The PDK used here is ASAP7 with modified .lib files: the timing, capacitance and power values were changed, while the .lef, .gds and wire RC files are unchanged. All results below are for the modified .lib, and differ from what the original PDK gives.

## src/rtl/pipe_pkg.sv

```systemverilog
`default_nettype none
// ============================================================================
//  Module      : pipe_pkg
//  Description : Shared state codes, forwarding codes and constants for the
//                MIPS pipeline hazard/stall controller.
//  Revision    : 1.0 - initial release
// ============================================================================
package pipe_pkg;

  // Controller FSM state codes; code 2'b11 is unreachable.
  typedef enum logic [1:0] {
    ST_RUN      = 2'b00,
    ST_MEM_WAIT = 2'b01,
    ST_ERR      = 2'b10
  } state_e;

  // EX-stage ALU operand source selects.
  localparam logic [1:0] FWD_RF    = 2'b00;
  localparam logic [1:0] FWD_MEMWB = 2'b01;
  localparam logic [1:0] FWD_EXMEM = 2'b10;

  // Register $zero is never a real hazard or forwarding source.
  localparam logic [4:0] REG_ZERO = 5'd0;

endpackage
`default_nettype wire

```

## src/rtl/fwd_unit.sv

```systemverilog
`default_nettype none
// ============================================================================
//  Module      : fwd_unit
//  Description : Combinational EX-stage forwarding select for one ALU operand.
//                The younger EX/MEM result always wins over MEM/WB.
//  Revision    : 1.0 - initial release
// ============================================================================
module fwd_unit
  import pipe_pkg::*;
(
  input  logic [4:0] ex_src,
  input  logic       exmem_regwrite,
  input  logic [4:0] exmem_dest,
  input  logic       memwb_regwrite,
  input  logic [4:0] memwb_dest,
  output logic [1:0] fwd_sel
);

  // Priority select: EX/MEM first, then MEM/WB, else register file.
  always_comb begin
    fwd_sel = FWD_RF;
    if (exmem_regwrite && (exmem_dest != REG_ZERO) && (exmem_dest == ex_src)) begin
      fwd_sel = FWD_EXMEM;
    end else if (memwb_regwrite && (memwb_dest != REG_ZERO) && (memwb_dest == ex_src)) begin
      fwd_sel = FWD_MEMWB;
    end
  end

endmodule
`default_nettype wire

```

## src/rtl/pipeline_ctrl.sv

```systemverilog
`default_nettype none
// ============================================================================
//  Module      : pipeline_ctrl
//  Description : Hazard/stall controller for a 5-stage MIPS pipeline: stage
//                enables, flushes, MEM/WB bubble, forwarding selects and a
//                data-memory wait FSM with timeout.
//  Revision    : 1.0 - initial release
// ============================================================================
module pipeline_ctrl
  import pipe_pkg::*;
#(
  parameter int TIMEOUT = 16,
  parameter int CNT_W   = 16
) (
  input  logic             clk,
  input  logic             rst,
  input  logic [4:0]       id_rs,
  input  logic [4:0]       id_rt,
  input  logic             id_uses_rt,
  input  logic             idex_memread,
  input  logic [4:0]       idex_dest,
  input  logic [4:0]       ex_rs,
  input  logic [4:0]       ex_rt,
  input  logic             ex_branch_taken,
  input  logic             ex_jump,
  input  logic             exmem_regwrite,
  input  logic [4:0]       exmem_dest,
  input  logic             memwb_regwrite,
  input  logic [4:0]       memwb_dest,
  input  logic             mem_req,
  input  logic             mem_ack,
  output logic             pc_en,
  output logic             ifid_en,
  output logic             ifid_flush,
  output logic             idex_en,
  output logic             idex_flush,
  output logic             exmem_en,
  output logic             memwb_bubble,
  output logic [1:0]       fwd_a,
  output logic [1:0]       fwd_b,
  output logic [CNT_W-1:0] stall_count,
  output logic             mem_err,
  output logic [1:0]       state
);

  // Wait counter is wide enough for the largest legal TIMEOUT (65535).
  localparam int WAIT_W = 16;

  state_e             state_q, state_d;
  logic [WAIT_W-1:0]  wait_q, wait_d;
  logic [CNT_W-1:0]   stall_q, stall_d;
  logic               mem_err_q, mem_err_d;
  logic               load_use;
  logic [1:0]         fwd_a_raw, fwd_b_raw;

  fwd_unit u_fwd_a (
    .ex_src         (ex_rs),
    .exmem_regwrite (exmem_regwrite),
    .exmem_dest     (exmem_dest),
    .memwb_regwrite (memwb_regwrite),
    .memwb_dest     (memwb_dest),
    .fwd_sel        (fwd_a_raw)
  );

  fwd_unit u_fwd_b (
    .ex_src         (ex_rt),
    .exmem_regwrite (exmem_regwrite),
    .exmem_dest     (exmem_dest),
    .memwb_regwrite (memwb_regwrite),
    .memwb_dest     (memwb_dest),
    .fwd_sel        (fwd_b_raw)
  );

  // Load in ID/EX whose destination is read by the instruction in ID.
  assign load_use = idex_memread && (idex_dest != REG_ZERO) &&
                    ((idex_dest == id_rs) || (id_uses_rt && (idex_dest == id_rt)));

  // Next-state, counter updates and pipeline controls from state and inputs.
  always_comb begin
    state_d      = state_q;
    wait_d       = wait_q;
    mem_err_d    = mem_err_q;
    pc_en        = 1'b1;
    ifid_en      = 1'b1;
    ifid_flush   = 1'b0;
    idex_en      = 1'b1;
    idex_flush   = 1'b0;
    exmem_en     = 1'b1;
    memwb_bubble = 1'b0;
    fwd_a        = fwd_a_raw;
    fwd_b        = fwd_b_raw;

    case (state_q)
      ST_RUN: begin
        if (mem_req && !mem_ack) begin
          // Freeze everything up to EX/MEM; a pending redirect in EX waits.
          pc_en        = 1'b0;
          ifid_en      = 1'b0;
          idex_en      = 1'b0;
          exmem_en     = 1'b0;
          memwb_bubble = 1'b1;
          state_d      = ST_MEM_WAIT;
          wait_d       = WAIT_W'(1);
        end else if (ex_branch_taken || ex_jump) begin
          // Squash the wrong-path instructions in IF/ID and ID/EX.
          ifid_flush = 1'b1;
          idex_flush = 1'b1;
        end else if (load_use) begin
          // Hold PC and IF/ID for one cycle, inject a bubble into ID/EX.
          pc_en      = 1'b0;
          ifid_en    = 1'b0;
          idex_flush = 1'b1;
        end
      end
      ST_MEM_WAIT: begin
        pc_en        = 1'b0;
        ifid_en      = 1'b0;
        idex_en      = 1'b0;
        exmem_en     = 1'b0;
        memwb_bubble = 1'b1;
        if (mem_ack || !mem_req) begin
          state_d = ST_RUN;
          wait_d  = '0;
        end else if (wait_q >= WAIT_W'(TIMEOUT)) begin
          state_d   = ST_ERR;
          mem_err_d = 1'b1;
        end else begin
          wait_d = wait_q + WAIT_W'(1);
        end
      end
      ST_ERR: begin
        pc_en        = 1'b0;
        ifid_en      = 1'b0;
        idex_en      = 1'b0;
        exmem_en     = 1'b0;
        memwb_bubble = 1'b1;
        mem_err_d    = 1'b1;
      end
      default: begin
        // Illegal code: hold the pipeline this cycle and recover to RUN.
        pc_en        = 1'b0;
        ifid_en      = 1'b0;
        idex_en      = 1'b0;
        exmem_en     = 1'b0;
        memwb_bubble = 1'b1;
        state_d      = ST_RUN;
        wait_d       = '0;
      end
    endcase

    // Reset forces a safe, fully squashed pipeline.
    if (rst) begin
      pc_en        = 1'b0;
      ifid_en      = 1'b0;
      ifid_flush   = 1'b1;
      idex_en      = 1'b0;
      idex_flush   = 1'b1;
      exmem_en     = 1'b0;
      memwb_bubble = 1'b1;
      fwd_a        = FWD_RF;
      fwd_b        = FWD_RF;
    end
  end

  // Saturating count of cycles in which the PC is held.
  always_comb begin
    stall_d = stall_q;
    if (!pc_en && !(&stall_q)) begin
      stall_d = stall_q + CNT_W'(1);
    end
  end

  // State, wait counter, stall counter and sticky error registers.
  always_ff @(posedge clk or posedge rst) begin
    if (rst) begin
      state_q   <= ST_RUN;
      wait_q    <= '0;
      stall_q   <= '0;
      mem_err_q <= 1'b0;
    end else begin
      state_q   <= state_d;
      wait_q    <= wait_d;
      stall_q   <= stall_d;
      mem_err_q <= mem_err_d;
    end
  end

  assign stall_count = stall_q;
  assign mem_err     = mem_err_q;
  assign state       = state_q;

endmodule
`default_nettype wire

```

## config.mk

```make
export PLATFORM = asap7
export DESIGN_NAME = pipeline_ctrl
export DESIGN_NICKNAME = d
export VERILOG_FILES = /design/src/rtl/pipe_pkg.sv /design/src/rtl/fwd_unit.sv /design/src/rtl/pipeline_ctrl.sv
export SDC_FILE = /design/constraint.sdc
export NUM_CORES = 1
export LEC_CHECK = 0
export ABC_AREA = 1
export BUFFER_PORTS_ARGS = -buffer_cell BUFx2_ASAP7_75t_R
export CAP_MARGIN = 20
export CORE_MARGIN = 1
export CORE_UTILIZATION = 40
export CORNER = TC
export CTS_CLUSTER_SIZE = 25
export DETAILED_ROUTE_END_ITERATION = 10
export PLACE_DENSITY_LB_ADDON = 0.3
export SLEW_MARGIN = 10
export SYNTH_ARGS = -nofsm -noshare
export SYNTH_HDL_FRONTEND = slang
export SYNTH_SLANG_ARGS = --single-unit
export TC_NLDM_LIB_FILES = /design/modified/asap7sc7p5t_AO_RVT_TT_nldm_211120.lib /design/modified/asap7sc7p5t_INVBUF_RVT_TT_nldm_220122.lib /design/modified/asap7sc7p5t_OA_RVT_TT_nldm_211120.lib /design/modified/asap7sc7p5t_SIMPLE_RVT_TT_nldm_211120.lib /design/modified/asap7sc7p5t_SEQ_RVT_TT_nldm_220123.lib
```

## constraint.sdc

```tcl
# times in ps, capacitances in fF
create_clock -name clk -period 510 [get_ports clk]
set_clock_uncertainty 15 [all_clocks]
set_input_delay 153 -clock clk [delete_from_list [all_inputs] [get_ports clk]]
set_output_delay 153 -clock clk [all_outputs]
set_load 2 [all_outputs]
```

## asap7_excerpts/config.mk

```make
# Some lines of asap7/config.mk
# The design's config.mk overrides what is set with ?=.
export DONT_USE_CELLS          = *x1p*_ASAP7* *xp*_ASAP7*
export DONT_USE_CELLS          += SDF* ICG*
export IO_PLACER_H             ?= M4
export IO_PLACER_V             ?= M5
export MIN_ROUTING_LAYER       ?= M2
export MIN_CLK_ROUTING_LAYER   ?= M4
export MAX_ROUTING_LAYER       ?= M7
```

## asap7_excerpts/tech.lef

```lef
# Some lines of asap7/lef/asap7_tech_1x_201209.lef
LAYER M2
  TYPE ROUTING ;
  DIRECTION HORIZONTAL ;
  WIDTH 0.018 ;
  PITCH 0.045 0.036 ;
END M2
LAYER M3
  TYPE ROUTING ;
  DIRECTION VERTICAL ;
  PITCH 0.036 ;
  WIDTH 0.018 ;
END M3
LAYER M4
  TYPE ROUTING ;
  DIRECTION HORIZONTAL ;
  PITCH 0.048 ;
  WIDTH 0.024 ;
END M4
LAYER M5
  TYPE ROUTING ;
  DIRECTION VERTICAL ;
  PITCH 0.048 ;
  WIDTH 0.024 ;
END M5
LAYER M6
  TYPE ROUTING ;
  DIRECTION HORIZONTAL ;
  PITCH 0.064 ;
  WIDTH 0.032 ;
END M6
LAYER M7
  TYPE ROUTING ;
  DIRECTION VERTICAL ;
  PITCH 0.064 ;
  WIDTH 0.032 ;
  TYPE ROUTING ;
  DIRECTION VERTICAL ;
END M7
# Some lines of asap7/lef/asap7sc7p5t_28_R_1x_220121a.lef
SITE asap7sc7p5t
  CLASS CORE ;
  SIZE 0.054 BY 0.270 ;
END asap7sc7p5t
```

## asap7_excerpts/setRC.tcl

```tcl
# Some lines of asap7/setRC.tcl
# Resistance in kohm and capacitance in fF, per um of wire. Final timing uses extracted values instead.
set_layer_rc -layer M2 -resistance 4.62311E-02 -capacitance 1.84542E-01
set_layer_rc -layer M3 -resistance 3.63251E-02 -capacitance 1.53955E-01
set_layer_rc -layer M4 -resistance 2.03083E-02 -capacitance 1.89434E-01
set_layer_rc -layer M5 -resistance 1.93005E-02 -capacitance 1.71593E-01
set_layer_rc -layer M6 -resistance 1.18619E-02 -capacitance 1.76146E-01
set_layer_rc -layer M7 -resistance 1.25311E-02 -capacitance 1.47030E-01
set_wire_rc -signal -resistance 3.23151E-02 -capacitance 1.73323E-01
set_wire_rc -clock -resistance 5.13971E-02 -capacitance 1.44549E-01
```

## asap7_excerpts/modified/cells.lib

```liberty
/* modified .lib: these are not the original PDK's values */
/* An excerpt, not the whole library; the values are the modified ones that the flow read. It holds,
   for a selection of cell families, the type with the most instances after synthesis of the first
   run. Some cells of the worst setup path after synthesis of the first run are included. Delay
   tables are given for some arcs of that path, cut to the rows and columns near its slews and
   loads. Of an arc's conditions, only those that set its delay on the path are kept. The other
   tables are samples, cut to their first index points. All files have the units and conditions of
   the first. Other cells, attributes and tables are omitted. */
/* /design/modified/asap7sc7p5t_AO_RVT_TT_nldm_211120.lib (modified) */
library (asap7sc7p5t_AO_RVT_TT_nldm_211120) {
  delay_model : table_lookup;
  capacitive_load_unit (1,ff);
  leakage_power_unit : "1pW";
  time_unit : "1ps";
  voltage_unit : "1V";
  nom_voltage : 0.7;
  lu_table_template (delay_template_7x7_x1) {
    variable_1 : input_net_transition;
    variable_2 : total_output_net_capacitance;
  }
  power_lut_template (power_template_7x7_x1) {
    variable_1 : input_transition_time;
    variable_2 : total_output_net_capacitance;
  }
  cell (AOI21x1_ASAP7_75t_R) {
    area : 0.11664;
    leakage_power () {
      value : 68.5579;
    }
    pin (Y) {
      direction : output;
      function : "(!A1 * !B) + (!A2 * !B)";
      timing () {
        related_pin : "B";
        timing_sense : negative_unate;
        timing_type : combinational;
        when : "(A1 * !A2)";
        cell_rise (delay_template_7x7_x1) {
          index_1 ("20, 40, 80");
          index_2 ("0.36, 0.72");
          values ( \
            "11.6386, 13.2437", \
            "14.9855, 17.0613", \
            "19.3175, 22.1599" \
          );
        }
      }
      internal_power () {
        related_pin : "B";
        when : "(!A1 * !A2)";
        rise_power (power_template_7x7_x1) {
          index_1 ("5, 10, 20");
          index_2 ("0.36, 0.72");
          values ( \
            "0.299315, 0.303973", \
            "0.292536, 0.298329", \
            "0.292227, 0.292155" \
          );
        }
      }
    }
    pin (A1) {
      direction : input;
      capacitance : 0.923392;
    }
    pin (A2) {
      direction : input;
      capacitance : 0.79953;
    }
    pin (B) {
      direction : input;
      capacitance : 0.941527;
    }
  }
}
/* /design/modified/asap7sc7p5t_INVBUF_RVT_TT_nldm_220122.lib (modified) */
library (asap7sc7p5t_INVBUF_RVT_TT_nldm_211120) {
  lu_table_template (delay_template_7x7_x1) {
    variable_1 : input_net_transition;
    variable_2 : total_output_net_capacitance;
  }
  cell (BUFx2_ASAP7_75t_R) {
    area : 0.0729;
    leakage_power () {
      value : 77.7628;
    }
    pin (Y) {
      direction : output;
      function : "A";
      timing () {
        related_pin : "A";
        timing_sense : positive_unate;
        timing_type : combinational;
        cell_rise (delay_template_7x7_x1) {
          index_1 ("5, 10, 20");
          index_2 ("1.44, 2.88");
          values ( \
            "18.5102, 22.1343", \
            "20.4533, 24.0012", \
            "23.9843, 27.5562" \
          );
        }
      }
    }
    pin (A) {
      direction : input;
      capacitance : 0.36331;
    }
  }
  cell (INVx1_ASAP7_75t_R) {
    area : 0.04374;
    leakage_power () {
      value : 32.23;
    }
    pin (Y) {
      direction : output;
      function : "!A";
      timing () {
        related_pin : "A";
        timing_sense : negative_unate;
        timing_type : combinational;
        cell_rise (delay_template_7x7_x1) {
          index_1 ("5, 10");
          index_2 ("23.04, 46.08");
          values ( \
            "77.019, 150.531", \
            "78.3869, 151.896" \
          );
        }
        cell_fall (delay_template_7x7_x1) {
          index_1 ("10, 20, 40");
          index_2 ("1.44, 2.88");
          values ( \
            "8.22928, 12.0178", \
            "10.8332, 14.9054", \
            "14.4363, 19.9124" \
          );
        }
      }
    }
    pin (A) {
      direction : input;
      capacitance : 0.489743;
    }
  }
}
/* /design/modified/asap7sc7p5t_OA_RVT_TT_nldm_211120.lib (modified) */
library (asap7sc7p5t_OA_RVT_TT_nldm_211120) {
  lu_table_template (delay_template_7x7_x1) {
    variable_1 : input_net_transition;
    variable_2 : total_output_net_capacitance;
  }
  cell (OAI21x1_ASAP7_75t_R) {
    area : 0.11664;
    leakage_power () {
      value : 53.2323;
    }
    pin (Y) {
      direction : output;
      function : "(!A1 * !A2) + (!B)";
      timing () {
        related_pin : "B";
        timing_sense : negative_unate;
        timing_type : combinational;
        when : "(!A1 * A2)";
        cell_fall (delay_template_7x7_x1) {
          index_1 ("160, 320");
          index_2 ("2.88, 5.76, 11.52");
          values ( \
            "47.854, 66.1325, 94.576", \
            "62.618, 86.8427, 125.194" \
          );
        }
      }
    }
    pin (A1) {
      direction : input;
      capacitance : 0.856548;
    }
    pin (A2) {
      direction : input;
      capacitance : 0.733423;
    }
    pin (B) {
      direction : input;
      capacitance : 0.963031;
    }
  }
}
/* /design/modified/asap7sc7p5t_SIMPLE_RVT_TT_nldm_211120.lib (modified) */
library (asap7sc7p5t_SIMPLE_RVT_TT_nldm_211120) {
  lu_table_template (delay_template_7x7_x1) {
    variable_1 : input_net_transition;
    variable_2 : total_output_net_capacitance;
  }
  power_lut_template (power_template_7x7_x1) {
    variable_1 : input_transition_time;
    variable_2 : total_output_net_capacitance;
  }
  cell (AND3x1_ASAP7_75t_R) {
    area : 0.08748;
    leakage_power () {
      value : 42.3192;
    }
    pin (Y) {
      direction : output;
      function : "(A * B * C)";
      timing () {
        related_pin : "A";
        timing_sense : positive_unate;
        timing_type : combinational;
        cell_rise (delay_template_7x7_x1) {
          index_1 ("5, 10");
          index_2 ("0.72, 1.44, 2.88");
          values ( \
            "25.1887, 29.5384, 36.9773", \
            "26.6789, 31.083, 38.4365" \
          );
        }
      }
    }
    pin (A) {
      direction : input;
      capacitance : 0.401033;
    }
    pin (B) {
      direction : input;
      capacitance : 0.37605;
    }
    pin (C) {
      direction : input;
      capacitance : 0.375557;
    }
  }
  cell (NAND2x1_ASAP7_75t_R) {
    area : 0.08748;
    leakage_power () {
      value : 45.6178;
    }
    pin (Y) {
      direction : output;
      function : "(!A) + (!B)";
      timing () {
        related_pin : "A";
        timing_sense : negative_unate;
        timing_type : combinational;
        cell_rise (delay_template_7x7_x1) {
          index_1 ("5, 10, 20");
          index_2 ("0.72, 1.44, 2.88");
          values ( \
            "11.2073, 14.4086, 20.6526", \
            "13.0599, 16.3663, 22.5895", \
            "17.0108, 20.2549, 26.5551" \
          );
        }
      }
    }
    pin (A) {
      direction : input;
      capacitance : 0.901067;
    }
    pin (B) {
      direction : input;
      capacitance : 0.901201;
    }
  }
  cell (NOR2x1_ASAP7_75t_R) {
    area : 0.08748;
    leakage_power () {
      value : 62.3677;
    }
    pin (Y) {
      direction : output;
      function : "(!A * !B)";
      timing () {
        related_pin : "A";
        timing_sense : negative_unate;
        timing_type : combinational;
        cell_rise (delay_template_7x7_x1) {
          index_1 ("5, 10, 20");
          index_2 ("0.72, 1.44");
          values ( \
            "11.2054, 14.5927", \
            "13.0207, 16.4348", \
            "15.903, 19.702" \
          );
        }
      }
    }
    pin (A) {
      direction : input;
      capacitance : 0.911238;
    }
    pin (B) {
      direction : input;
      capacitance : 0.925634;
    }
  }
  cell (OR4x1_ASAP7_75t_R) {
    area : 0.10206;
    leakage_power () {
      value : 38.1956;
    }
    pin (Y) {
      direction : output;
      function : "(A) + (B) + (C) + (D)";
      timing () {
        related_pin : "A";
        timing_sense : positive_unate;
        timing_type : combinational;
        cell_rise (delay_template_7x7_x1) {
          index_1 ("5, 10");
          index_2 ("0.72, 1.44, 2.88");
          values ( \
            "13.9014, 17.0591, 23.0568", \
            "15.6471, 18.7899, 24.7931" \
          );
        }
      }
    }
    pin (A) {
      direction : input;
      capacitance : 0.506749;
    }
    pin (B) {
      direction : input;
      capacitance : 0.469077;
    }
    pin (C) {
      direction : input;
      capacitance : 0.46561;
    }
    pin (D) {
      direction : input;
      capacitance : 0.482147;
    }
  }
  cell (TIEHIx1_ASAP7_75t_R) {
    area : 0.04374;
    leakage_power () {
      value : 0.499795;
    }
    pin (H) {
      direction : output;
      function : "1";
    }
  }
  cell (XOR2x2_ASAP7_75t_R) {
    area : 0.16038;
    leakage_power () {
      value : 126.826;
    }
    pin (Y) {
      direction : output;
      function : "(A * !B) + (!A * B)";
      timing () {
        related_pin : "A";
        timing_sense : positive_unate;
        timing_type : combinational;
        when : "!B";
        cell_rise (delay_template_7x7_x1) {
          index_1 ("5, 10");
          index_2 ("1.44, 2.88, 5.76");
          values ( \
            "32.4762, 37.9841, 47.4236", \
            "34.1769, 39.681, 49.1203" \
          );
        }
      }
      internal_power () {
        related_pin : "B";
        when : "!A";
        rise_power (power_template_7x7_x1) {
          index_1 ("5, 10, 20");
          index_2 ("1.44, 2.88, 5.76");
          values ( \
            "0.16835, 0.173615, 0.180345", \
            "0.165968, 0.171523, 0.178347", \
            "0.163598, 0.168545, 0.172507" \
          );
        }
      }
    }
    pin (A) {
      direction : input;
      capacitance : 0.607752;
    }
    pin (B) {
      direction : input;
      capacitance : 0.64154;
    }
  }
}
/* /design/modified/asap7sc7p5t_SEQ_RVT_TT_nldm_220123.lib (modified) */
library (asap7sc7p5t_SEQ_RVT_TT_nldm_220123) {
  lu_table_template (delay_template_7x7) {
    variable_1 : input_net_transition;
    variable_2 : total_output_net_capacitance;
  }
  power_lut_template (passive_power_template_7x1) {
    variable_1 : input_transition_time;
  }
  cell (DFFASRHQNx1_ASAP7_75t_R) {
    area : 0.37908;
    leakage_power () {
      value : 126.964;
    }
    pin (QN) {
      direction : output;
      function : "IQN";
      timing () {
        related_pin : "CLK";
        timing_sense : non_unate;
        timing_type : rising_edge;
        cell_rise (delay_template_7x7) {
          index_1 ("5, 10, 20");
          index_2 ("0.72, 1.44");
          values ( \
            "49.7474, 54.7784", \
            "51.4204, 56.4497", \
            "54.6751, 59.7213" \
          );
        }
      }
    }
    pin (CLK) {
      direction : input;
      capacitance : 0.444383;
      internal_power () {
        when : "(!D * !RESETN * !SETN * !QN)";
        rise_power (passive_power_template_7x1) {
          index_1 ("5, 10, 20");
          values ( \
            "0.210941, 0.208645, 0.20479" \
          );
        }
      }
    }
    pin (D) {
      direction : input;
      capacitance : 0.539212;
    }
    pin (RESETN) {
      direction : input;
      capacitance : 0.710198;
    }
    pin (SETN) {
      direction : input;
      capacitance : 1.03627;
    }
    ff (IQN,IQNN) {
      clear : "!SETN";
      clocked_on : "CLK";
      next_state : "!D";
      preset : "!RESETN";
    }
  }
}
```

Results with the modified .lib:
# --- After elaboration in Yosys (flattened, before gate mapping) ---
# Cells that the tools add are included.
totals:
  input_bits: 45
  output_inout_bits: 30
  mem_bits_ro: 0
  ram_bits: 0
  elab_cells: 85
  n_memories: 0
  register_bits: 35
  latchBits: 0
op_classes:
  mul: 0
  shift: 0
  addsub: 2
  mux: 37
  div_mod_pow: 0
  reduce_logical: 27
  bitwise_logic: 1
  magnitude_cmp: 1
  eq_ne: 13
op_table:
  columns: ["cell", "n"]
  rows:
  - ["16-bit two-way mux", 3]
  - ["16-bit one-hot mux with 3 select lines", 1]
  - ["16-bit by 1-bit adder with 16-bit output (second input constant)", 2]
  - ["5-bit equality test", 6]
  - ["1-bit two-way mux", 24]
  - ["16-bit by 5-bit >= comparator with 1-bit output (second input constant)", 1]
  - ["16-bit AND reduction", 1]
  - ["5-bit nonzero test", 3]
  - ["2-bit two-way mux", 7]
  - ["1-bit logical AND", 11]
  - ["3-bit AND reduction", 3]
  - ["2-bit != test (second input constant)", 3]
  - ["3-bit != test (second input constant)", 2]
  - ["2-bit one-hot mux with 3 select lines", 1]
  - ["1-bit zero test", 4]
  - ["1-bit logical OR", 3]
  - ["2-bit by 1-bit equality test with 1-bit output (second input constant)", 1]
  - ["2-bit equality test (second input constant)", 1]
  - ["2-bit zero test", 1]
  - ["1-bit one-hot mux with 2 select lines", 1]
  - ["2-bit nonzero test", 1]
  - ["1-bit NOT", 1]

# --- Depth between registers and ports, before layout ---
# Gate-level depths: netlist of the first run.
depth:
  word_depth: 11
  depth_mapped: 13
  ltp_nobuf: 10

# --- Hierarchy ---
# From an unflattened synthesis of the first run, not the netlist that was laid out.
hier_totals:
  cells_unflattened: 349
  hier_area_um2: 44.352
modules_own_cells:
  columns: ["mod", "seq_area_each_um2", "n_inst", "cells_per_inst", "area_each_um2"]
  rows:
  - ["pipeline_ctrl", 13.268, 1, 261, 36.275]
  - ["fwd_unit", 0.000, 2, 44, 4.039]

# --- Least setup slack after synthesis of the first run ---
# OpenSTA, ideal clock, no wires.
synth_timing:
  path_type: "in2out"
  from: "input port rst"
  to: "output port idex_flush"
  cell_stages: 4
  t_arrival_ps: 321.2
  setup_slack_ps: 20.8
  required_ps: 342.0
  path_cell_list: "INVx1 -> OAI21x1 -> AOI21x1 -> INVx1"
synth_between:
  elab_chain_len: 1
synth_lines:
  columns: ["item", "line", "text"]
  rows:
  - ["start, declared", "pipeline_ctrl.sv:16", "input logic rst,"]
  - ["1-bit two-way mux", "pipeline_ctrl.sv:152", "if (rst) begin"]
  - ["end, declared", "pipeline_ctrl.sv:36", "output logic idex_flush,"]
# No other way between the ends.

# --- Worst setup path after layout of the first run ---
layout_timing:
  from: "input port exmem_dest[0]"
  to: "output port fwd_b[1]"
layout_between:
  elab_chain_len: 5
layout_lines:
  columns: ["item", "line", "text"]
  rows:
  - ["start, declared", "pipeline_ctrl.sv:27", "input logic [4:0] exmem_dest,"]
  - ["5-bit nonzero test", "fwd_unit.sv:22", "if (exmem_regwrite && (exmem_dest != REG_ZERO) && (exmem_dest == ex_src)) begin"]
  - ["1-bit logical AND", "fwd_unit.sv:22", null]
  - ["1-bit logical AND *", "fwd_unit.sv:22", null]
  - ["2-bit two-way mux *", "fwd_unit.sv:22", null]
  - ["2-bit two-way mux *", "pipeline_ctrl.sv:152", null]
  - ["end, declared", "pipeline_ctrl.sv:40", "output logic [1:0] fwd_b,"]
# Every way passes the cells marked *; elsewhere a longest branch is shown, timed or not.

# --- The excerpt's cells in the synthesized netlist of the first run ---
synth_cells_by_type:
  columns: ["cell", "n", "total_area_um2"]
  rows:
  - ["INVx1", 50, 2.187]
  - ["DFFASRHQNx1", 35, 13.268]
  - ["AOI21x1", 32, 3.732]
  - ["NOR2x1", 29, 2.537]
  - ["NAND2x1", 23, 2.012]
  - ["XOR2x2", 21, 3.368]
  - ["OAI21x1", 8, 0.933]
  - ["OR4x1", 8, 0.816]
  - ["BUFx2", 7, 0.510]
  - ["AND3x1", 5, 0.437]
  - ["TIEHIx1", 1, 0.044]
  - ["types not in the excerpt (25)", 82, 10.658]
  - ["total", 301, 40.503]

# --- Slew, load and delay along the worst setup path after synthesis of the first run ---
# OpenSTA, ideal clock, no wires.
synth_launch:
  path_type: "in2out"
  input_arrival_ps: 153.0
synth_arcs:
  columns: ["cell", "pins", "edge_in_out", "in_slew_ps", "fanout", "output_load_fF", "cell_delay_ps", "out_arrival_ps"]
  rows:
  - ["INVx1", "A -> Y", "fall -> rise", 0.0, 38, 26.48, 86.6, 239.6]
  - ["OAI21x1", "B -> Y", "rise -> fall", 188.2, 2, 2.94, 50.9, 290.5]
  - ["AOI21x1", "B -> Y", "fall -> rise", 61.4, 1, 0.49, 18.2, 308.7]
  - ["INVx1", "A -> Y", "rise -> fall", 20.5, 1, 2.00, 12.5, 321.2]
synth_capture:
  t_arrival_ps: 321.2
  required_ps: 342.0
  setup_slack_ps: 20.8

Results with the modified .lib:
==> summary.txt, run 1 <==
Vias - 2716
Maximum fanout along the worst path - 3
GRT busiest layer - M2
Power Internal - 0.0745 mW
Critical Path Start Type - primary input
Status - completed
Critical Path RT - 342 ps
Worst Reg-to-Reg Cells - 7
Die H - 12.1 µm
Clk root buf - BUFx2
First-pass GRT wire length - 1200 µm
Largest stage delay, worst path - 43 ps
Placeable Area - 97.1 µm²
Xor and xnor area share after synthesis - 0.123
Die Wd - 12.1 µm
Sequential share of power - 0.443
Vias per cell - 5.71
Final Slew Violations - 0
# diodes - 0
GRT Resource Usage Total - 0.0614
Max Clk Rate - 2010 MHz
Final setup TNS - 0 ps
Drc violations - 0
Vias in the first global route - 2828
IO buf count - 74
Cells after Synth - 301
Clock buffer count from CTS - 5
Initial Utilization - 0.417
Largest net degree at the start of global routing - 36
# nets final - 448
Final setup vio count - 0
Top cell by count, worst path - BUFx2
Hold Path Depth - 1
Post-CTS resize count - 0
Yosys warning total - 1
Register-to-register path setup slack - 164 ps
Commonest non-fill, non-tap cells in the layout - 79 x BUFx2, 50 x INVx1, 35 x DFFASRHQNx1, 35 x TIEHIx1, 32 x AOI21x1
Maxcap violations - 0
Logic pwr share - 0.224
Crit path DAT - 330 ps
P&R area growth vs syn - 20.1%
M4 usage - 0.0214
Detailed Route WL - 709 µm
Dominant combinational cell family by area after synthesis - simple AND/OR/NAND/NOR gates
Worst vdd ir - 0.983 mV
CTS sink count - 35
Clock insertion delay at the later pin of the skew report - 53 ps
M3 Track Usage GR - 0.115
Cell-by-cell trace of the critical path - BUFx2 -> XNOR2x2 -> AND3x1 -> AND4x1 -> AND2x2 -> BUFx2
CTS tree - built
Clock network power share - 0.333
Post-Place Setup Slack - 11.8 ps
CP max-delay cell - XNOR2x2
Worst slew pin tran - 93.4 ps
RR Startpoint - stall_count[1]$_DFFE_PP0P_
Post-Route Utilization - 0.501
Crit path kind - in -> out
Hold worst-path end - stall_count[15]$_DFFE_PP0P_
CTS Hold Bufs - 0
Post-Layout Cell Count - 476
Sw Ratio - 0.337
Clock tree buffer depth - 2
Routed length per instance - 1.49 µm
Switching power - 0.0378 mW
Initial DRC count - 56
Post-route ant nets - 0
Detailed placement HPWL - 583 µm
Final Hold Viols - 0
Site Rows - 36
P_leak - 21.3 nW
Share of cells above drive strength 1 - 0.366
Synthesized-area fraction occupied by adder cells - 0
CTS H-tree lvls - 2
Synth unique cells - 36
Hold_sp - stall_count[15]$_DFFE_PP0P_
Dpl cells - 468
GRT overflow - 0
Mapped Area - 40.5 µm²
RSZ-0062 raised after global routing - no
Most common cell after layout, fill and taps aside - BUFx2
Worst-path clk slew - 34 ps
First-pass DRT Iterations - 2
Seq/Total Area, Yosys - 0.328
Period utilization - 0.976
R2R Path End - stall_count[10]$_DFFE_PP0P_
Compound-Gate Fraction of Synth Area - 0.161
#FFs+latches synth - 35
Die area - 145 µm²
Hold WC Path Type - reg -> reg
PwrDens - 2310 nW/µm²
Grt M2 use - 0.131
Final WS setup - 12.0 ps
Period minus WS final - 498 ps
Gpl congestion - 0.521
Rel. slew slack - 0.708
I/O pin count - 75
Avg Cell Area, Syn - 0.135 µm²
Simple-Gate Fraction of Synth Area - 0.269
Postcts setup bufs - 0
CP Capture Type - output port
Setup crit start - exmem_dest[0]
-- routing by layer --
layer	vias to the layer above	share of wire	routed length (µm)
M7	-	0	0
M6	0	0	0
M5	0	0.092	65
M4	54	0.062	44
M3	109	0.46	329
M2	1452	0.38	269
M1	1101	-	-
-- critical path: cells and delay by family --
family,cells,cell delay (ps)
simple gates,3,91
buf+inv,2,43
xor+xnor,1,43
-- layout make-up --
cell class	count	area, µm²
tie	35	1.53
clock inverter	2	0.117
multi-input combinational	187	22.4
clock buffer	6	0.481
fill	523	48.5
inverter	63	3.06
tap	72	2.10
timing repair buffer	76	5.69
sequential	35	13.3
-- sequential cells by signal (all words and copies together), names as in the netlist --
name         cells
mem_err          1
wait_q          16
state            2
stall_count     16
-- cells by family (layout without fill, tap and decap cells) --
| group | count (synthesis) | after routing |
|---|---|---|
| xor+xnor | 31 | 31 |
| compound gates | 55 | 55 |
| buf+inv | 78 | 147 |
| simple gates | 101 | 101 |
| other cells | 1 | 35 |
| flops | 35 | 35 |
-- cells in the mapped netlist (all sizes together) --
cell,count,area (µm²)
AOI22,4,0.583
BUF,15,1.74
XNOR2,10,1.60
OA21,3,0.306
AOI211,3,0.525
XOR2,21,3.37
OR4,8,0.816
AND3,5,0.437
AOI21,32,3.73
OR2,4,0.350
AND4,4,0.408
NOR3,4,0.904
INV,63,3.06
DFFASRHQN,35,13.3
OAI21,8,0.933
TIEHI,1,0.0437
NAND2,24,2.16
OR3,4,0.350
NAND3,11,2.03
AND5,1,0.117
NOR2,31,2.83
AO21,5,0.452
AND2,5,0.496
-- metrics by stage --
step / hold slack [ps] / power [mW] / cell area (µm²)
after floorplan: 35.8 / 0.0678 / 42.0
after global placement: 37.9 / 0.0766 / 48.0
after detailed placement: 37.9 / 0.0768 / 48.0
after CTS: 36.3 / 0.114 / 48.6
after global routing: 38.0 / 0.118 / 48.6
final: 36.0 / 0.112 / 48.6
-- how the worst max path moves through the flow --
stage / endpoint / cells past startpoint
floorplan: idex_flush / 4
global placement: fwd_b[1] / 6
detailed placement: fwd_b[1] / 6
CTS: fwd_b[1] / 6
global route: fwd_b[1] / 6
finish: fwd_b[1] / 6
-- power by group through the flow --
| stage | clock network, mW | logic, mW | registers, mW |
|---|---|---|---|
| after floorplan | 0 | 0.0163 | 0.0515 |
| after global placement | 0 | 0.0251 | 0.0515 |
| after detailed placement | 0 | 0.0253 | 0.0515 |
| after CTS | 0.0388 | 0.0253 | 0.0497 |
| after global routing | 0.0411 | 0.0270 | 0.0497 |
| final | 0.0374 | 0.0252 | 0.0498 |
(Power assumes the default switching activity.)
==> inputs of run 2 (changes only) <==
--- a/config.mk
+++ b/config.mk
@@ -13,7 +13,7 @@
 export CORNER = TC
 export CTS_CLUSTER_SIZE = 25
 export DETAILED_ROUTE_END_ITERATION = 10
-export PLACE_DENSITY_LB_ADDON = 0.3
+export PLACE_DENSITY = 0.76
 export SLEW_MARGIN = 10
 export SYNTH_ARGS = -nofsm -noshare
 export SYNTH_HDL_FRONTEND = slang
Results with the modified .lib:
==> run 2 against run 1 <==
  * Via count increased by 0.74%
  * Non-clock buffer count did not move
  * Global-route usage grew 0.18 points
  * Sequential power is essentially flat
  * Highest routed layer unchanged
  * Routed wire length is 3.4% higher
  * Critical path depth unchanged
  * Largest power group unchanged
  * Cell area is 0.24% lower
  * Critical path type unchanged
  * Count of clock-buffer cells in the layout unchanged
  * Setup slack got worse by 2.0 ps
==> summary.txt, run 2 (same netlist as run 1, synthesis figures left out) <==
Status - completed (unchanged)
Hold WC Path Type - reg -> reg (unchanged)
Most common cell after layout, fill and taps aside - BUFx2 (unchanged)
Area occupied by multi-input gates - 22.4 µm² (unchanged)
Worst vdd ir - 0.818 mV (was 0.983 mV)
Die H - 12.1 µm (unchanged)
Top cell by count, worst path - BUFx2 (unchanged)
Routed length per instance - 1.55 µm (was 1.49 µm)
Design Area, Final - 48.5 µm² (was 48.6 µm²)
# diodes - 0 (unchanged)
M4 routed wirelength - 61 µm (was 44 µm)
Crit path DAT - 332 ps (was 330 ps)
Buf/Inv on CP - 2 (unchanged)
Final Slew Violations - 0 (unchanged)
Clock network power share - 0.315 (was 0.333)
Worst Reg-to-Reg Cells - 7 (unchanged)
Largest net degree at the start of global routing - 36 (unchanged)
Final setup vio count - 0 (unchanged)
Clk root buf - BUFx2 (unchanged)
CTS sink count - 35 (unchanged)
Largest stage delay, worst path - 43 ps (about the same)
Fillers - 518 (was 523)
CTS tree - built (unchanged)
CP Capture Type - output port (unchanged)
Crit-path leading delay family - simple AND/OR/NAND/NOR gates (unchanged)
Cell-by-cell trace of the critical path - BUFx2 -> XNOR2x2 -> AND3x1 -> AND4x1 -> AND2x2 -> BUFx2 (unchanged)
CTS H-tree lvls - 2 (unchanged)
Hold Path Depth - 1 (unchanged)
GRT Resource Usage Total - 0.0631 (was 0.0614)
Vias - 2736 (was 2716)
Post-CTS resize count - 0 (unchanged)
Initial Utilization - 0.417 (unchanged)
Sequential share of power - 0.454 (was 0.443)
Levels on crit path - 6 (unchanged)
Maximum fanout along the worst path - 3 (unchanged)
Share of cells above drive strength 1 - 0.363 (was 0.366)
Power Internal - 0.0733 mW (was 0.0745 mW)
PwrDens - 2260 nW/µm² (was 2310 nW/µm²)
Drc violations - 0 (unchanged)
RSZ-0062 raised after global routing - no (unchanged)
Crit path kind - in -> out (unchanged)
Worst slew pin tran - 96.4 ps (was 93.4 ps)
Detailed Route WL - 733 µm (was 709 µm)
GRT overflow - 0 (unchanged)
Detailed placement HPWL - 611 µm (was 583 µm)
Power Total - 0.110 mW (was 0.112 mW)
Final setup TNS - 0 ps (unchanged)
Final WS setup - 10.0 ps (was 12.0 ps)
Cell area after placement - 48.0 µm² (unchanged)
Critical Path RT - 342 ps (about the same)
Gpl congestion - 0.511 (was 0.521)
P&R area growth vs syn - 19.8% (was 20.1%)
First-pass DRT Iterations - 3 (was 2)
Die Wd - 12.1 µm (unchanged)
Routed M3 length - 349 µm (was 329 µm)
I/O pin count - 75 (unchanged)
Initial DRC count - 56 (unchanged)
Period minus WS final - 500 ps (was 498 ps)
IO buf count - 74 (unchanged)
Sw Ratio - 0.331 (was 0.337)
Die area - 145 µm² (unchanged)
DRT M2 WL - 271 µm (was 269 µm)
Rel. slew slack - 0.699 (was 0.708)
# nets final - 448 (unchanged)
Critical Path Start Type - primary input (unchanged)
Worst-path clk slew - 33 ps (was 34 ps)
CP max-delay cell - XNOR2x2 (unchanged)
Maxcap violations - 0 (unchanged)
Period utilization - 0.980 (was 0.976)
Clock insertion delay at the later pin of the skew report - 53 ps (about the same)
P_leak - 21.2 nW (was 21.3 nW)
Logic pwr share - 0.231 (was 0.224)
Clock buffer count from CTS - 5 (unchanged)
Switching power - 0.0363 mW (was 0.0378 mW)
Max Clk Rate - 2000 MHz (was 2010 MHz)
Post-route ant nets - 0 (unchanged)
Final Hold Viols - 0 (unchanged)
Vias per cell - 5.77 (was 5.71)
Commonest non-fill, non-tap cells in the layout - 79 x BUFx2, 50 x INVx1, 35 x DFFASRHQNx1, 35 x TIEHIx1, 32 x AOI21x1 (unchanged)
CTS Hold Bufs - 0 (unchanged)
First-pass GRT wire length - 1230 µm (was 1200 µm)
Vias in the first global route - 2784 (was 2828)
FF+latch area - 13.3 µm² (unchanged)
Post-Place Setup Slack - 8.38 ps (was 11.8 ps)
Placeable Area - 97.1 µm² (unchanged)
Site Rows - 36 (unchanged)
Postcts setup bufs - 0 (unchanged)
Clock tree buffer depth - 2 (unchanged)
## run 2: layer usage
layer | vias to the layer above | share of wire | GRT usage
M7 | - | 0 | 0
M6 | 0 | 0 | 0
M5 | 0 | 0.068 | 0.0281
M4 | 51 | 0.083 | 0.0253
M3 | 142 | 0.48 | 0.122
M2 | 1444 | 0.37 | 0.134
M1 | 1099 | - | -
## run 2: power groups by stage
stage	sequential [mW]	combinational (mW)	clock, mW
floorplan	0.0515	0.0163	0
global route	0.0498	0.0270	0.0379
finish	0.0498	0.0253	0.0345
global placement	0.0515	0.0250	0
CTS	0.0498	0.0255	0.0354
detailed placement	0.0515	0.0254	0
## run 2: cell type report
type | count | area share
inverter | 63 | 0.0631
tie | 35 | 0.0316
tap | 72 | 0.0433
sequential | 35 | 0.273
timing repair buffer | 76 | 0.117
clock buffer | 6 | 0.00992
multi-input combinational | 187 | 0.462
## run 2: path summary, 6_finish.rpt
path,startpoint,end,slack (ps)
worst max-delay path,exmem_dest[2],fwd_b[1],10
worst min-delay path,wait_q[4]$_DFFE_PP0P_,wait_q[4]$_DFFE_PP0P_,37
worst max register to register,stall_count[1]$_DFFE_PP0P_,stall_count[10]$_DFFE_PP0P_,159
worst min register to register,wait_q[4]$_DFFE_PP0P_,wait_q[4]$_DFFE_PP0P_,37
max in group asynchronous,rst,wait_q[15]$_DFFE_PP0P_,323
min in group asynchronous,rst,state[1]$_DFFE_PP0P_,123
## run 2: per-stage QoR
step | util | hold slack [ps] | instances
2_1_floorplan | - | 35.8 | 335
3_3_place_gp | 0.495 | 38.0 | 468
3_5_place_dp | 0.495 | 37.9 | 468
4_1_cts | 0.500 | 36.5 | 474
5_1_grt | 0.500 | 37.3 | 474
6_report | 0.500 | 36.6 | 474
==> inputs of run 3 (changes only) <==
--- a/config.mk
+++ b/config.mk
@@ -9,11 +9,12 @@
 export BUFFER_PORTS_ARGS = -buffer_cell BUFx2_ASAP7_75t_R
 export CAP_MARGIN = 20
 export CORE_MARGIN = 1
-export CORE_UTILIZATION = 40
+export CORE_UTILIZATION = 50
 export CORNER = TC
 export CTS_CLUSTER_SIZE = 25
 export DETAILED_ROUTE_END_ITERATION = 10
-export PLACE_DENSITY = 0.76
+export PLACE_DENSITY = 0.88
+export SKIP_CTS_REPAIR_TIMING = 1
 export SLEW_MARGIN = 10
 export SYNTH_ARGS = -nofsm -noshare
 export SYNTH_HDL_FRONTEND = slang
Results with the modified .lib:
==> run 3 against run 2 <==
  * Total power increased by 5.9%
  * Sequential power hardly changed
  * Setup slack worse by 5.6 ps
  * Routed wire length is 0.55% lower
  * Critical endpoint unchanged
  * First-iteration DRC count grew 61%
  * Combinational power about the same
  * Sequential cell count is the same
  * Core utilization up 11 points
==> summary.txt, run 3 (same netlist as run 1, synthesis figures left out) <==
Status - completed (unchanged)
Post-Layout Cell Count - 470 (was 474)
Clock buffer count from CTS - 5 (unchanged)
CTS sink count - 35 (unchanged)
Vias - 2742 (was 2736)
Crit-path leading delay family - simple AND/OR/NAND/NOR gates (unchanged)
Cell area after placement - 47.9 µm² (was 48.0 µm²)
Hold WC Path Type - reg -> reg (unchanged)
Critical Path RT - 342 ps (about the same)
Fillers - 433 (was 518)
Die area - 121 µm² (was 145 µm²)
Max Clk Rate - 1980 MHz (was 2000 MHz)
Critical Path Start Type - primary input (unchanged)
Final Slew Violations - 0 (unchanged)
Register-to-register path setup slack - 158 ps (was 159 ps)
Vias in the first global route - 2902 (was 2784)
Dpl cells - 462 (was 468)
Share of cells above drive strength 1 - 0.366 (was 0.363)
Detailed placement HPWL - 603 µm (was 611 µm)
Rel. slew slack - 0.710 (was 0.699)
Clk root buf - BUFx2 (unchanged)
First-pass DRT Iterations - 3 (unchanged)
Detailed Route WL - 729 µm (was 733 µm)
Die H - 11 µm (was 12.1 µm)
Worst slew pin tran - 92.7 ps (was 96.4 ps)
Buf/Inv on CP - 2 (unchanged)
Clock insertion delay at the later pin of the skew report - 56 ps (was 53 ps)
P&R area growth vs syn - 19.8% (about the same)
Design Area, Final - 48.5 µm² (about the same)
Drc violations - 0 (unchanged)
CTS H-tree lvls - 2 (unchanged)
Crit path kind - in -> out (unchanged)
Most common cell after layout, fill and taps aside - BUFx2 (unchanged)
CTS tree - built (unchanged)
# diodes - 0 (unchanged)
IO buf count - 74 (unchanged)
CP max-delay cell - XNOR2x2 (unchanged)
Crit path DAT - 338 ps (was 332 ps)
Worst vdd ir - 0.921 mV (was 0.818 mV)
Maxcap violations - 0 (unchanged)
Final setup vio count - 0 (unchanged)
Die Wd - 11 µm (was 12.1 µm)
Maximum fanout along the worst path - 3 (unchanged)
Period minus WS final - 506 ps (was 500 ps)
Post-Route Utilization - 0.607 (was 0.500)
Routed length per instance - 1.55 µm (about the same)
DRT M2 WL - 238 µm (was 271 µm)
Site Rows - 33 (was 36)
Initial Utilization - 0.507 (was 0.417)
Final Hold Viols - 0 (unchanged)
CP Capture Type - output port (unchanged)
I/O pin count - 75 (unchanged)
Routed M3 length - 372 µm (was 349 µm)
M4 routed wirelength - 82 µm (was 61 µm)
Final setup TNS - 0 ps (unchanged)
Placeable Area - 79.9 µm² (was 97.1 µm²)
GRT Resource Usage Total - 0.0754 (was 0.0631)
Post-route ant nets - 0 (unchanged)
First-pass GRT wire length - 1220 µm (was 1230 µm)
Initial DRC count - 90 (was 56)
Largest net degree at the start of global routing - 36 (unchanged)
Gpl congestion - 0.548 (was 0.511)
Largest stage delay, worst path - 43 ps (about the same)
GRT overflow - 0 (unchanged)
Vias per cell - 5.83 (was 5.77)
P_leak - 21.4 nW (was 21.2 nW)
Worst-path clk slew - 37 ps (was 33 ps)
Commonest non-fill, non-tap cells in the layout - 79 x BUFx2, 50 x INVx1, 35 x DFFASRHQNx1, 35 x TIEHIx1, 32 x AOI21x1 (unchanged)
Clock tree buffer depth - 2 (unchanged)
Hold Slack - 36.6 ps (about the same)
PwrDens - 2390 nW/µm² (was 2260 nW/µm²)
Period utilization - 0.991 (was 0.980)
RSZ-0062 raised after global routing - no (unchanged)
Top cell by count, worst path - BUFx2 (unchanged)
# nets final - 448 (unchanged)
Cell-by-cell trace of the critical path - BUFx2 -> XNOR2x2 -> AND3x1 -> AND4x1 -> AND2x2 -> BUFx2 (unchanged)
run 3: changes by cell type in the layout (fill, tap and decap cells not counted):
cell and delta:
INVx3 +1, INVx5 +2, BUFx5 -1
run 3: final cells by class:
type,count,area [µm²],share of cell area
clock buffer,5,0.365,0.00751
clock inverter,3,0.277,0.00571
inverter,63,3.06,0.0631
multi-input combinational,187,22.4,0.462
sequential,35,13.3,0.274
tap,66,1.92,0.0397
tie,35,1.53,0.0316
timing repair buffer,76,5.69,0.117
run 3: path summary, 6_finish.rpt:
| kind | from | to | cells after the start |
|---|---|---|---|
| worst max-delay path | exmem_dest[0] | fwd_b[1] | 6 |
| worst min-delay path | wait_q[4]$_DFFE_PP0P_ | wait_q[4]$_DFFE_PP0P_ | 1 |
| worst max register to register | stall_count[1]$_DFFE_PP0P_ | stall_count[10]$_DFFE_PP0P_ | 7 |
| worst min register to register | wait_q[4]$_DFFE_PP0P_ | wait_q[4]$_DFFE_PP0P_ | 1 |
| max in group asynchronous | rst | wait_q[2]$_DFFE_PP0P_ | 3 |
| min in group asynchronous | rst | wait_q[0]$_DFFE_PP0P_ | 3 |
run 3: report_power, final:
| part | internal [mW] | switching, mW | total, mW |
|---|---|---|---|
| Combinational | 0.0126 | 0.0128 | 0.0254 |
| Clock | 0.0121 | 0.0289 | 0.0410 |
| Sequential | 0.0494 | 0.000313 | 0.0497 |
run 3: layer usage:
metal	vias up	part of all wire	GRT usage
M7	-	0	0
M6	0	0	0
M5	0	0.049	0.0244
M4	44	0.11	0.0370
M3	168	0.51	0.163
M2	1429	0.33	0.143
M1	1101	-	-
run 3: per-stage QoR:
step,setup slack (ps),power [mW]
6_report,4.40,0.116
5_1_grt,2.24,0.121
4_1_cts,5.62,0.116
3_5_place_dp,6.24,0.0768
3_3_place_gp,11.9,0.0763
2_1_floorplan,20.8,0.0678
